## src/rtl/gray_pkg.sv

```systemverilog
// Shared types and helpers for the Gray-code decode path.
// Helpers work on a wide vector; callers zero-extend narrower codes.
package gray_pkg;

    localparam int MAX_W = 32;

    typedef enum logic {
        EMPTY,
        TRACK
    } state_e;

    // Zero-extended upper bits decode to zero, so any width <= MAX_W works.
    function automatic logic [MAX_W-1:0] gray2bin(
        input logic [MAX_W-1:0] g
    );
        logic [MAX_W-1:0] b;
        b[MAX_W-1] = g[MAX_W-1];
        for (int i = MAX_W - 2; i >= 0; i--) begin
            b[i] = b[i+1] ^ g[i];
        end
        return b;
    endfunction

    function automatic int unsigned popcount(
        input logic [MAX_W-1:0] v
    );
        int unsigned n;
        n = 0;
        for (int i = 0; i < MAX_W; i++) begin
            n = n + 32'(v[i]);
        end
        return n;
    endfunction

endpackage

```

## src/rtl/gray_to_binary.sv

```systemverilog
// Combinational Gray-to-binary converter of parameterised width.
// Used as the stage-2 decoder inside the tracker.
module gray_to_binary
    import gray_pkg::*;
#(
    parameter int WIDTH = 4
) (
    input  logic [WIDTH-1:0] g,
    output logic [WIDTH-1:0] b
);

    always_comb begin
        b = WIDTH'(gray2bin(MAX_W'(g)));
    end

endmodule

```

## src/rtl/gray_to_binary_tracker.sv

```systemverilog
// Two-stage Gray sample tracker: decode, modular delta and
// illegal multi-bit step detection with a saturating error count.
module gray_to_binary_tracker
    import gray_pkg::*;
#(
    parameter int WIDTH = 4,
    parameter int ERR_W = 8
) (
    input  logic             clk,
    input  logic             rst,
    input  logic             clear,
    input  logic             in_valid,
    input  logic [WIDTH-1:0] G,
    output logic [WIDTH-1:0] B,
    output logic             out_valid,
    output logic             first,
    output logic [WIDTH-1:0] delta,
    output logic             step_err,
    output logic [ERR_W-1:0] err_count
);

    state_e state_q, state_d;

    logic [WIDTH-1:0] g_s1_q, g_s1_d;
    logic             v_s1_q, v_s1_d;
    logic [WIDTH-1:0] prev_g_q, prev_g_d;
    logic [WIDTH-1:0] prev_b_q, prev_b_d;
    logic [WIDTH-1:0] b_q, b_d;
    logic [WIDTH-1:0] delta_q, delta_d;
    logic             first_q, first_d;
    logic             step_err_q, step_err_d;
    logic             out_valid_q, out_valid_d;
    logic [ERR_W-1:0] err_count_q, err_count_d;

    logic [WIDTH-1:0] b_conv;
    logic             multi_bit;

    gray_to_binary #(
        .WIDTH(WIDTH)
    ) u_conv (
        .g(g_s1_q),
        .b(b_conv)
    );

    assign multi_bit = popcount(MAX_W'(g_s1_q ^ prev_g_q)) > 1;

    // Stage 1 capture; a clear drops the concurrent input.
    always_comb begin
        v_s1_d = in_valid && !clear;
        g_s1_d = in_valid ? G : g_s1_q;
    end

    always_ff @(posedge clk or posedge rst) begin
        if (rst) begin
            state_q <= EMPTY;
        end else begin
            state_q <= state_d;
        end
    end

    always_comb begin
        state_d = state_q;
        if (clear) begin
            state_d = EMPTY;
        end else if (v_s1_q) begin
            state_d = TRACK;
        end
    end

    always_comb begin
        b_d         = b_q;
        delta_d     = delta_q;
        prev_g_d    = prev_g_q;
        prev_b_d    = prev_b_q;
        err_count_d = err_count_q;
        out_valid_d = 1'b0;
        first_d     = 1'b0;
        step_err_d  = 1'b0;
        if (clear) begin
            err_count_d = '0;
        end else if (v_s1_q) begin
            out_valid_d = 1'b1;
            b_d         = b_conv;
            prev_g_d    = g_s1_q;
            prev_b_d    = b_conv;
            unique case (state_q)
                EMPTY: begin
                    first_d = 1'b1;
                    delta_d = '0;
                end
                TRACK: begin
                    delta_d    = b_conv - prev_b_q;
                    step_err_d = multi_bit;
                    if (multi_bit && err_count_q != '1) begin
                        err_count_d = err_count_q + ERR_W'(1);
                    end
                end
                default: ;
            endcase
        end
    end

    always_ff @(posedge clk or posedge rst) begin
        if (rst) begin
            g_s1_q      <= '0;
            v_s1_q      <= 1'b0;
            prev_g_q    <= '0;
            prev_b_q    <= '0;
            b_q         <= '0;
            delta_q     <= '0;
            first_q     <= 1'b0;
            step_err_q  <= 1'b0;
            out_valid_q <= 1'b0;
            err_count_q <= '0;
        end else begin
            g_s1_q      <= g_s1_d;
            v_s1_q      <= v_s1_d;
            prev_g_q    <= prev_g_d;
            prev_b_q    <= prev_b_d;
            b_q         <= b_d;
            delta_q     <= delta_d;
            first_q     <= first_d;
            step_err_q  <= step_err_d;
            out_valid_q <= out_valid_d;
            err_count_q <= err_count_d;
        end
    end

    assign B         = b_q;
    assign delta     = delta_q;
    assign first     = first_q;
    assign step_err  = step_err_q;
    assign out_valid = out_valid_q;
    assign err_count = err_count_q;

endmodule

```

## config.mk

```make
export PLATFORM = ihp-sg13g2
export DESIGN_NAME = gray_to_binary_tracker
export DESIGN_NICKNAME = d
export VERILOG_FILES = /design/src/rtl/gray_pkg.sv /design/src/rtl/gray_to_binary.sv /design/src/rtl/gray_to_binary_tracker.sv
export SDC_FILE = /design/constraint.sdc
export NUM_CORES = 1
export LEC_CHECK = 0
export BUFFER_PORTS_ARGS = -buffer_cell sg13g2_buf_1
export CAP_MARGIN = 20
export CORE_MARGIN = 18
export CORE_UTILIZATION = 45
export CTS_CLUSTER_DIAMETER = 50
export DETAILED_ROUTE_END_ITERATION = 16
export GPL_TIMING_DRIVEN = 0
export MAX_ROUTING_LAYER = Metal4
export PLACE_DENSITY = 0.65
export SYNTH_ARGS = -nofsm -noshare
export SYNTH_HDL_FRONTEND = slang
export SYNTH_SLANG_ARGS = --single-unit
```

## constraint.sdc

```tcl
create_clock -name clk -period 1.87 [get_ports clk]
set_input_delay 0.187 -clock clk [delete_from_list [all_inputs] [get_ports clk]]
set_output_delay 0.187 -clock clk [all_outputs]
set_load 0.01 [all_outputs]
```

# Word level (Yosys, flattened, before mapping)
# Cells that the tools add are included.
dict set report word_totals {
  regBits 29
  in_bits 8
}
dict set report classes {
  n_addsub 33
  order_cmp 1
  n_eq_ne 1
  muxes 15
  bitwise_logic 6
  n_reduce_logical 8
}
# cell count
set ops {}
lappend ops {{$add A31 B1 Y32 const B} 1}
lappend ops {{$gt A32 B1 Y1 const B} 1}
lappend ops {{$mux W8} 4}
lappend ops {{$add A30 B1 Y31 const B} 1}
lappend ops {{$add A29 B1 Y30 const B} 1}
lappend ops {{$add A28 B1 Y29 const B} 1}
lappend ops {{$add A27 B1 Y28 const B} 1}
lappend ops {{$add A26 B1 Y27 const B} 1}
lappend ops {{$add A25 B1 Y26 const B} 1}
lappend ops {{$add A24 B1 Y25 const B} 1}
lappend ops {{$add A23 B1 Y24 const B} 1}
lappend ops {{$add A22 B1 Y23 const B} 1}
lappend ops {{$add A21 B1 Y22 const B} 1}
lappend ops {{$add A20 B1 Y21 const B} 1}
lappend ops {{$add A19 B1 Y20 const B} 1}
lappend ops {{$add A18 B1 Y19 const B} 1}
lappend ops {{$add A17 B1 Y18 const B} 1}
lappend ops {{$add A16 B1 Y17 const B} 1}
lappend ops {{$add A15 B1 Y16 const B} 1}
lappend ops {{$add A14 B1 Y15 const B} 1}
lappend ops {{$add A13 B1 Y14 const B} 1}
lappend ops {{$add A12 B1 Y13 const B} 1}
lappend ops {{$add A11 B1 Y12 const B} 1}
lappend ops {{$add A10 B1 Y11 const B} 1}
lappend ops {{other kinds (22)} 37}

# Logic depth before layout (Yosys ltp)
# Gate-level depths: netlist of the first run.
dict set report depth {
  depth_word 38
  ltp_mapped 7
}

# Modules after synthesis
# A second synthesis of the first run with hierarchy kept.
dict set report hier_totals {
  hier_cells 136
  hier_area_um2 2583.7
}
# mod instances cells_per_inst area_each_um2 seq_area_each_um2
set by_module_without_submodules {}
lappend by_module_without_submodules {gray_to_binary_tracker 1 131 2518.3 1420.7}
lappend by_module_without_submodules {gray_to_binary 1 5 65.3 0.0}

# Worst setup path before layout of the first run
# Ideal clock, no wire load.
dict set report synth_timing {
  path_type {register to register}
  from {register g_s1_q[2]}
  to {register delta_q[3], in the netlist delta[3]}
  setup_ns 0.125
  arrival_time_ns 1.165
  required_ns 1.745
  slack_ns 0.579
  path_stages_with_launch 8
  n_path_buf 1
  cell_sequence {dfrbpq_1 -> buf_8 -> xnor2_1 -> mux2_2 -> a22oi_1 -> mux2_1 -> o21ai_1 -> nand3_1}
}
dict set report synth_via {
  elab_chain_len 5
}
# element line
set synth_lines {}
lappend synth_lines {{from (decl)} gray_to_binary_tracker.sv:24} ;# logic [WIDTH-1:0] g_s1_q, g_s1_d;
lappend synth_lines {{from (signal assigned)} gray_to_binary_tracker.sv:116} ;# g_s1_q <= g_s1_d;
lappend synth_lines {{$xor A1 B1 Y1 (*)} gray_pkg.sv:19} ;# b[i] = b[i+1] ^ g[i];
lappend synth_lines {{$xor A1 B1 Y1 (2 in a row)} gray_pkg.sv:19}
lappend synth_lines {{$sub A4 B4 Y4 (*)} gray_to_binary_tracker.sv:92} ;# delta_d = b_conv - prev_b_q;
lappend synth_lines {{$pmux W4 S2 (*)} gray_to_binary_tracker.sv:86} ;# unique case (state_q)
lappend synth_lines {{to (signal assigned)} gray_to_binary_tracker.sv:121} ;# delta_q <= delta_d;
lappend synth_lines {{to (decl)} gray_to_binary_tracker.sv:29} ;# logic [WIDTH-1:0] delta_q, delta_d;
# Mark *: on every way between the ends. The rest lies on a longest branch, timed or not.
# A chain may end at the register's enable or synchronous reset.

# Worst setup path after layout of the first run
dict set report layout_timing {
  from {register prev_g_q[3]}
  to {register err_count_q[6], in the netlist err_count[6]}
}
dict set report layout_via {
  elab_chain_len 34
}
# element line
set layout_lines {}
lappend layout_lines {{from (decl)} gray_to_binary_tracker.sv:26} ;# logic [WIDTH-1:0] prev_g_q, prev_g_d;
lappend layout_lines {{from (signal assigned)} gray_to_binary_tracker.sv:118} ;# prev_g_q <= prev_g_d;
lappend layout_lines {{$xor A4 B4 Y4} gray_to_binary_tracker.sv:45} ;# assign multi_bit = popcount(MAX_W'(g_s1_q ^ prev_g_q)) > 1;
lappend layout_lines {{$add A3 B1 Y4} gray_pkg.sv:30} ;# n = n + 32'(v[i]);
lappend layout_lines {{$add A4 B1 Y5} gray_pkg.sv:30}
lappend layout_lines {{$add A5 B1 Y6} gray_pkg.sv:30}
lappend layout_lines {{$add A6 B1 Y7} gray_pkg.sv:30}
lappend layout_lines {{$add A7 B1 Y8} gray_pkg.sv:30}
lappend layout_lines {{$add A8 B1 Y9} gray_pkg.sv:30}
lappend layout_lines {{$add A9 B1 Y10} gray_pkg.sv:30}
lappend layout_lines {{[... 18 more ...]} n/a}
lappend layout_lines {{$add A28 B1 Y29} gray_pkg.sv:30}
lappend layout_lines {{$add A29 B1 Y30} gray_pkg.sv:30}
lappend layout_lines {{$add A30 B1 Y31} gray_pkg.sv:30}
lappend layout_lines {{$add A31 B1 Y32} gray_pkg.sv:30}
lappend layout_lines {{$gt A32 B1 Y1} gray_to_binary_tracker.sv:45}
lappend layout_lines {{$logic_and A1 B1 Y1} gray_to_binary_tracker.sv:94} ;# if (multi_bit && err_count_q != '1) begin
lappend layout_lines {{$reduce_bool A2 Y1 (no line)} n/a}
lappend layout_lines {{$reduce_and A3 Y1 (no line)} n/a}
lappend layout_lines {{to (signal assigned)} gray_to_binary_tracker.sv:125} ;# err_count_q <= err_count_d;
lappend layout_lines {{to (decl)} gray_to_binary_tracker.sv:33} ;# logic [ERR_W-1:0] err_count_q, err_count_d;
# No other way between the ends.

==> metrics.txt, run 1 <==
H-tree depth 2; Slew @ Worst Pin between 0.2 and 0.25 ns; Iter 0 DRT Violations 81; # diodes 0; crit path launch type flip-flop; Slew HR about 90%; clock-pin slew on the worst setup and hold paths 0.05 ns; uppermost layer routed Metal4; Min Clock Period, post-route approximately 1.5 ns; HP Start G[3]; CP Capture Type flip-flop; total power 1.37 mW; Crit path arrival time 1.56 ns; Setup CP Type flip-flop to flip-flop; Worst Skew between 0.001 and 0.0015 ns; crit path max fanout 8; post-DP HPWL ~3.1 mm; hold-fix buffers at CTS 0; status finished clean; TritonCTS clock tree built; Area Growth Syn to Fin 12.6%; DR pass1 iterations 4; max-fanout violation count 0; Worst R2R Setup Slack 0.39 ns; Hold WC Path Type input port to flip-flop; Die H approximately 110 µm; Leak approximately 170 nW; max cap viols 0; Syn Std Cell Area 2540 µm²; DRC 0; CORE AREA approximately 5300 µm²; post_cts resized 0; initial core utilization between 40% and 50%; Reg-to-Reg Start prev_g_q[3]; Total GRT Usage 6.73%; ANT nets after route 0; GRT overflow 0; register area 1370 µm²; Metal3 Wirelength 1.68 mm; Worst VDD drop 3590 µV; vias in the first global route roughly 1100; I/O Pins 27; vias per cell 5.89; critical path's slowest cell nor2_1; Sinks on Clock Net 28; commonest non-fill, non-tap cell in the layout buf_1; Worst R2R Path Depth 8; WL/cell 21.8 µm; root cell of the clock tree buf_4; Multi-input gate area ~1100 µm²; Metal2 Routed Length around 2.2 mm; Synth warnings 1; register area share after synthesis 54.0%; clock power share ~16%; Final Setup Violations 0; final WL between 3 and 4 mm; Sw Pwr roughly 0.27 mW; Post-Synthesis Cells ~140; NumNets Final 190; # Taps 0; Required @ worst endpoint around 1.9 ns; die area ~12000 µm²; Hold EP g_s1_q[3]; Fillers 313; highest-count cells in the layout ignoring fill and taps buf_1 (38), dfrbpq_1 (28), nand2_1 (14); RSZ-0062 raised after global routing no; Rows 19; syn_nets around 150; Finished Core Util between 50% and 60%; dpl cells 175; Vias roughly 1100; largest net degree at the start of global routing 9; Distinct cells, synth 25; max-slew violations 0; IO Port Bufs 26; Seq cells post-synth 28; CTS buffer count 5; Seq pwr share between 60% and 70%; Power Internal roughly 1.1 mW; placer congestion estimate just under 0.6; Hold Path Depth 3; FF-to-FF End err_count[6]; Sw Ratio roughly a fifth; CTS max path bufs 2; setup TNS 0 ns; postcts setup bufs 0; share of post-route cells with drive strength above 1 about 6.7%; die width 111 µm; Syn Area/Cell about 18 µm²; f_max 674 MHz; Crit path largest cell delay approximately 0.26 ns; PD cells 479 nW/µm²; first-pass GRT wire length roughly 6.6 mm; logic gate share of total power about 17%; Metal4 WL 32 µm; Clk Latency, worst-skew pair 0.19 ns; initial antenna violation count 0; critical path cell sequence buf_2 -> buf_1 -> xnor2_1 -> o21ai_1 -> a21oi_1 -> nor2_1 -> and4_1 -> nor3_1; endpoints failing hold 0; fin crit share 79.3%; Final Non-Filler Cells between 150 and 200
-- layer usage --
| metal | vias up | track usage [%] |
|---|---|---|
| Metal3 | 10 | 7.07 |
| Metal4 | 0 | 0 |
| Metal2 | 467 | 13.0 |
| Metal5 | - | - |
| Metal1 | 583 | - |
-- power by group through the flow --
| stage | sequential, mW | clock [mW] | combinational, mW |
|---|---|---|---|
| floorplan | 0.935 | 0 | 0.165 |
| global placement | 0.931 | 0 | 0.225 |
| detailed placement | 0.935 | 0 | 0.233 |
| CTS | 0.923 | 0.222 | 0.234 |
| global route | 0.927 | 0.245 | 0.259 |
| finish | 0.923 | 0.214 | 0.232 |
-- stage by stage --
stage          cell area (µm²)  setup slack, ns  hold slack (ns)
6_report                  2860            0.387            0.154
5_1_grt                   2860            0.245            0.156
4_1_cts                   2860            0.383            0.146
3_5_place_dp              2790            0.408            0.284
3_3_place_gp              2730            0.447            0.270
2_1_floorplan             2540            0.579            0.259
-- critical path, delay by kind of cell (launching register included) --
kind                   cells  cell delay, ns
buffers and inverters      2            0.23
AO/OA/AOI/OAI              2            0.29
XOR/XNOR                   1            0.14
AND/OR/NAND/NOR            3            0.51
flip-flops                 1            0.19
-- Yosys cell counts --
cell type / n / area (µm²)
dfrbpq_1: 28 / 1370
nand2_1: 14 / 102
nor2_1: 13 / 94.3
o21ai_1: 11 / 99.8
xnor2_1: 11 / 160
a21oi_1: 7 / 63.5
inv_1: 7 / 38.1
nor3_1: 6 / 54.4
mux2_1: 5 / 90.7
nor4_1: 5 / 54.4
and3_1: 4 / 50.8
buf_1: 4 / 29.0
mux2_2: 4 / 79.8
nand2b_1: 4 / 36.3
nand3_1: 4 / 36.3
xor2_1: 3 / 43.5
and4_1: 2 / 29.0
or2_1: 2 / 18.1
a22oi_1: 1 / 10.8
and2_1: 1 / 9.07
buf_2: 1 / 9.07
buf_8: 1 / 23.6
nand4_1: 1 / 10.9
nor2b_1: 1 / 9.07
or3_2: 1 / 14.5
-- flip-flops by register name, indices dropped and copies added (netlist names) --
register / cells
state_q: 1
out_valid: 1
step_err: 1
first: 1
delta: 4
B: 3
prev_g_q: 4
g_s1_q: 4
err_count: 8
v_s1_q: 1
-- cell families (layout without fill, tap and decap cells) --
| logic type | Yosys count | count (layout) | share of synthesized area [%] |
|---|---|---|---|
| AO/OA/AOI/OAI | 19 | 19 | 6.86 |
| XOR/XNOR | 14 | 14 | 8.01 |
| buffers and inverters | 13 | 52 | 3.93 |
| flip-flops | 28 | 28 | 54.0 |
| multiplexers | 9 | 9 | 6.72 |
| AND/OR/NAND/NOR | 58 | 58 | 20.4 |
-- layout make-up --
class | instances | area share, %
clock buffers | 5 | 2.54
flip-flops and latches | 28 | 48.0
repair buffers | 34 | 8.63
multi-input cells | 100 | 37.3
inverters | 7 | 1.33
plain buffers | 6 | 2.16
-- worst max-delay path by stage --
stage                           start           end  slack, ns  cells after the start
after CTS                 prev_g_q[3]  err_count[4]       0.38                      8
after floorplan             g_s1_q[2]      delta[3]       0.58                      7
after global routing      prev_g_q[3]  err_count[6]       0.24                      8
after detailed placement  prev_g_q[3]  err_count[4]       0.41                      8
after global placement      g_s1_q[2]      delta[3]       0.45                      7
final                     prev_g_q[3]  err_count[6]       0.39                      8
No activity file was read; power rests on OpenSTA's default activity.
==> run 2: changes to the inputs <==
==> constraint.sdc (replaced) <==
create_clock -name clk -period 1.45 [get_ports clk]
set_input_delay 0.145 -clock clk [delete_from_list [all_inputs] [get_ports clk]]
set_output_delay 0.145 -clock clk [all_outputs]
set_load 0.01 [all_outputs]
==> metrics.txt, run 2 (synthesis results as in run 1) <==
max-slew violations 0 (unchanged); post-place setup slack -0.0125 ns (was 0.408 ns); post-DP HPWL 3.10 mm (unchanged); critical path cell sequence buf_8 -> xnor2_1 -> xor2_1 -> a22oi_1 -> mux2_1 -> o21ai_1 -> nand3_1 (was buf_2 -> buf_1 -> xnor2_1 -> o21ai_1 -> a21oi_1 -> nor2_1 -> and4_1 -> nor3_1); I/O Pins 27 (unchanged); Final Setup Violations 0 (unchanged); crit path max fanout 8 (unchanged); # diodes 0 (unchanged); Min Clock Period, post-route 1.40 ns (was 1.48 ns); Crit path arrival time 1.47 ns (was 1.56 ns); Area Growth Syn to Fin 14.8% (was 12.6%); largest net degree at the start of global routing 9 (unchanged); DRC 0 (unchanged); crit path launch type flip-flop (unchanged); # Taps 0 (unchanged); ANT nets after route 0 (unchanged); vias per cell 5.86 (was 5.89); Worst Path Buf+Inv 1 (was 2); f_max 716 MHz (was 674 MHz); DR pass1 iterations 4 (unchanged); Die H 111 µm (unchanged); Leak 162 nW (was 166 nW); vias in the first global route 1074 (unchanged); highest-count cells in the layout ignoring fill and taps buf_1 (40), dfrbpq_1 (28), nand2_1 (14) (was buf_1 (38), dfrbpq_1 (28), nand2_1 (14)); TritonCTS clock tree built (unchanged); first-pass GRT wire length 6.57 mm (unchanged); GRT overflow 0 (unchanged); Clk Latency, worst-skew pair 0.19 ns (about the same); share of post-route cells with drive strength above 1 9.34% (was 6.67%); Iter 0 DRT Violations 105 (was 81); Final Non-Filler Cells 182 (was 180); H-tree depth 2 (unchanged); critical path's slowest cell a22oi_1 (was nor2_1); final WL 4.05 mm (was 3.93 mm); clock-pin slew on the worst setup and hold paths 0.05 ns (about the same); CTS max path bufs 2 (unchanged); Setup CP Type flip-flop to flip-flop (unchanged); die width 111 µm (unchanged); Slew HR 90.1% (about the same); NumNets Final 192 (was 190); Worst Skew 0.00155 ns (was 0.00109 ns); CP Capture Type flip-flop (unchanged); Vias 1066 (was 1060); Multi-input gate area 1110 µm² (was 1070 µm²); CTS buffer count 5 (unchanged); Sinks on Clock Net 28 (unchanged); IO Port Bufs 26 (unchanged); fin crit share 96.3% (was 79.3%); Worst VDD drop 4930 µV (was 3590 µV); endpoints failing hold 0 (unchanged); RSZ-0062 raised after global routing yes (was no); WL/cell 22.3 µm (was 21.8 µm); Rows 19 (unchanged); Crit path largest cell delay 0.22 ns (was 0.26 ns); Hold WC Path Type input port to flip-flop (unchanged); die area 12300 µm² (unchanged); status finished clean (unchanged); max-fanout violation count 0 (unchanged); commonest non-fill, non-tap cell in the layout buf_1 (unchanged); Total GRT Usage 6.73% (unchanged); Final Worst Setup Slack 0.0535 ns (was 0.387 ns); initial core utilization 47.5% (unchanged); max reg flops 8 (unchanged); Fillers 313 (unchanged); root cell of the clock tree buf_4 (unchanged); register area 1370 µm² (unchanged); PD cells 613 nW/µm² (was 479 nW/µm²); initial antenna violation count 0 (unchanged); max cap viols 0 (unchanged); dpl cells 175 (unchanged); CORE AREA 5340 µm² (unchanged); Crit path max-delay family XOR/XNOR gates (was simple AND/OR/NAND/NOR gates); Required @ worst endpoint 1.53 ns (was 1.94 ns); placer congestion estimate 0.578 (unchanged); Slew @ Worst Pin 0.249 ns (was 0.248 ns)
==> run 2: cell count changes in the layout (fill, tap and decap cells not counted) <==
| cell | previous run | this run |
|---|---|---|
| nor2_2 | 0 | 1 |
| nor2_1 | 13 | 12 |
| a21oi_1 | 7 | 6 |
| nor4_1 | 5 | 2 |
| buf_1 | 38 | 40 |
| a21oi_2 | 0 | 1 |
| nor4_2 | 0 | 3 |
==> run 2: through the flow <==
stage | setup TNS [ns] | power (mW) | hold WS (ns) | utilization (%) | cell area [µm²]
after floorplan | 0 | 1.42 | 0.226 | - | 2540
after CTS | 0 | 1.78 | 0.104 | 53.5 | 2860
after detailed placement | -0.0201 | 1.51 | 0.284 | 52.1 | 2790
after global routing | -0.152 | 1.87 | 0.114 | 54.5 | 2910
after global placement | 0 | 1.49 | 0.270 | 51.0 | 2730
final | 0 | 1.79 | 0.111 | 54.5 | 2910
==> run 2: layer usage <==
layer	GRT usage [%]	vias to the layer above	routed length [µm]
Metal1	-	585	-
Metal2	13.0	469	2300
Metal3	7.07	12	1710
Metal4	0	0	37
Metal5	-	-	0
==> run 2: path summary, 6_finish.rpt <==
kind	from	endpoint	slack, ns	depth (start not counted)
setup / recovery	g_s1_q[2]	delta[3]	0.05	7
hold / removal	G[3]	g_s1_q[3]	0.11	3
setup reg to reg	g_s1_q[2]	delta[3]	0.05	7
hold reg to reg	delta[2]	delta[2]	0.29	2
max in group asynchronous	rst	delta[0]	0.88	4
min in group asynchronous	rst	err_count[4]	0.45	4
==> run 2: repair_timing <==
action / 4_1_cts / 5_1_grt
setup buffers: 0 / 2
hold buffers: 0 / 0
endpoints found under the hold margin: 0 / 0
resized for setup: 1 / 4
gates cloned: 0 / 0
pin swaps: 1 / 4
endpoints found under the setup margin: 4 / 7
==> run 2: worst min-delay path, delay by kind of cell <==
kind,cells,cell delay (ns)
compound gates,1,0.04
buf+inv,1,0.05
simple gates,1,0.04
==> run 2: report_power, final <==
group	internal (mW)	switching (mW)
logic	0.148	0.171
registers	1.15	0.0432
clock network	0.127	0.149
==> run 2: layout make-up <==
| cell class | instances | area share [%] |
|---|---|---|
| inverter | 7 | 1.31 |
| sequential | 28 | 47.1 |
| timing repair buffer | 36 | 8.97 |
| multi-input combinational | 100 | 38.0 |
| buffer | 6 | 2.12 |
| clock buffer | 5 | 2.49 |
==> run 3: changes to the inputs <==
--- a/config.mk
+++ b/config.mk
@@ -7,7 +7,6 @@
 export LEC_CHECK = 0
 export BUFFER_PORTS_ARGS = -buffer_cell sg13g2_buf_1
 export CAP_MARGIN = 20
-export CORE_MARGIN = 18
 export CORE_UTILIZATION = 45
 export CTS_CLUSTER_DIAMETER = 50
 export DETAILED_ROUTE_END_ITERATION = 16
==> metrics.txt, run 3 (synthesis results as in run 1) <==
Vias 1054 (was 1066); f_max 728 MHz (was 716 MHz); max-fanout violation count 0 (unchanged); endpoints failing hold 0 (unchanged); Final Worst Setup Slack 0.0769 ns (was 0.0535 ns); clock power share 16.1% (was 15.5%); highest-count cells in the layout ignoring fill and taps buf_1 (39), dfrbpq_1 (28), nand2_1 (14) (was buf_1 (40), dfrbpq_1 (28), nand2_1 (14)); Clk Latency, worst-skew pair 0.20 ns (was 0.19 ns); vias in the first global route 1091 (was 1074); hold slack final 0.101 ns (was 0.111 ns); RSZ-0062 raised after global routing yes (unchanged); Slew HR 90.6% (was 90.1%); CORE AREA 5340 µm² (unchanged); Power Internal 1.42 mW (about the same); IO Port Bufs 26 (unchanged); Post-DP Area 2790 µm² (unchanged); crit path max fanout 8 (unchanged); root cell of the clock tree buf_4 (unchanged); fin crit share 94.7% (was 96.3%); Worst VDD drop 12900 µV (was 4930 µV); Min Clock Period, post-route 1.37 ns (was 1.40 ns); share of post-route cells with drive strength above 1 8.79% (was 9.34%); crit path launch type flip-flop (unchanged); Rows 19 (unchanged); WL/cell 22.3 µm (about the same); # Taps 0 (unchanged); hold-fix buffers at CTS 0 (unchanged); status finished clean (unchanged); ANT nets after route 0 (unchanged); I/O Pins 27 (unchanged); DR pass1 iterations 4 (unchanged); placer congestion estimate 0.578 (about the same); commonest non-fill, non-tap cell in the layout buf_1 (unchanged); Finished Core Util 54.2% (was 54.5%); first-pass GRT wire length 6.63 mm (was 6.57 mm); Total GRT Usage 6.99% (was 6.73%); setup TNS 0 ns (unchanged); PD cells 622 nW/µm² (was 613 nW/µm²); post-DP HPWL 3.10 mm (about the same); Slew @ Worst Pin 0.235 ns (was 0.249 ns); DRC 0 (unchanged); # diodes 0 (unchanged); die area 12100 µm² (was 12300 µm²); CTS max path bufs 2 (unchanged); final WL 4.06 mm (was 4.05 mm); vias per cell 5.79 (was 5.86); die width 110 µm (was 111 µm); logic gate share of total power 17.8% (was 17.9%); GRT overflow 0 (unchanged); TritonCTS clock tree built (unchanged); Worst Skew 0.00503 ns (was 0.00155 ns); largest net degree at the start of global routing 9 (unchanged); NumNets Final 192 (unchanged); Required @ worst endpoint 1.54 ns (was 1.53 ns); clock-pin slew on the worst setup and hold paths 0.05 ns (about the same); Area Growth Syn to Fin 14.0% (was 14.8%); Final Non-Filler Cells 182 (unchanged); max-slew violations 0 (unchanged); initial core utilization 47.5% (unchanged); max reg flops 8 (unchanged); initial antenna violation count 0 (unchanged); fin area 2890 µm² (was 2910 µm²); total power 1.80 mW (was 1.79 mW); CTS buffer count 5 (unchanged); Crit path arrival time 1.46 ns (was 1.47 ns); max cap viols 0 (unchanged); post-place setup slack -0.0134 ns (was -0.0125 ns); CP Capture Type flip-flop (unchanged); Sw Pwr 0.377 mW (was 0.363 mW); Die H 110 µm (was 111 µm); Leak 160 nW (was 162 nW); Final Setup Violations 0 (unchanged); Sinks on Clock Net 28 (unchanged); dpl cells 175 (unchanged); H-tree depth 2 (unchanged); Seq pwr share 66.1% (was 66.7%); Iter 0 DRT Violations 90 (was 105); Hold WC Path Type input port to flip-flop (unchanged); Sw Ratio 20.9% (was 20.3%); Setup CP Type flip-flop to flip-flop (unchanged)
[run 3: cell types whose count changed in the layout (fill, tap and decap cells not counted)]
cell and delta:
nor4_2 -2, nor4_1 +2, buf_2 +1, buf_1 -1
[run 3: what timing repair did]
action / in CTS / in global routing
endpoints found under the setup margin: 5 / 8
resized for setup: 1 / 2
hold endpoints to repair: 0 / 0
setup buffers: 1 / 1
pin swaps: 1 / 2
[run 3: routing by layer]
layer	wire length (µm)	global-route usage, %	up-vias
Metal5	0	-	-
Metal4	14	0	0
Metal3	1720	7.28	6
Metal2	2320	13.6	459
Metal1	-	-	589
[run 3: final cells by class]
| type | instances | area (µm²) |
|---|---|---|
| clock buffer | 5 | 72.6 |
| sequential | 28 | 1370 |
| multi-input combinational | 100 | 1090 |
| timing repair buffer | 36 | 263 |
| inverter | 7 | 38.1 |
| fill | 329 | 2450 |
| buffer | 6 | 61.7 |
[run 3: path summary, 6_finish.rpt]
check | to | slack (ns) | startpoint | depth (start not counted)
max reg2reg | err_count[1] | 0.08 | prev_g_q[3] | 8
min in group asynchronous | err_count[3] | 0.43 | rst | 4
min | g_s1_q[3] | 0.10 | G[3] | 3
max | err_count[1] | 0.08 | prev_g_q[3] | 8
max in group asynchronous | prev_g_q[2] | 0.91 | rst | 4
min reg2reg | delta[0] | 0.29 | delta[0] | 2
[run 3: worst max-delay path, cell delays in order (launching register included)]
cell and delay, ns:
dfrbpq_1 0.19, buf_2 0.08, buf_1 0.15, xnor2_1 0.14
o21ai_1 0.13, a21oi_2 0.14, nor4_1 0.24, xnor2_1 0.14
nor2_1 0.05
[run 3: power by group through the flow]
stage	Sequential [mW]	Combinational (mW)	Clock [mW]
after floorplan	1.21	0.213	0
after global placement	1.20	0.290	0
after detailed placement	1.20	0.303	0
after CTS	1.19	0.315	0.302
after global routing	1.20	0.352	0.326
final	1.19	0.320	0.291
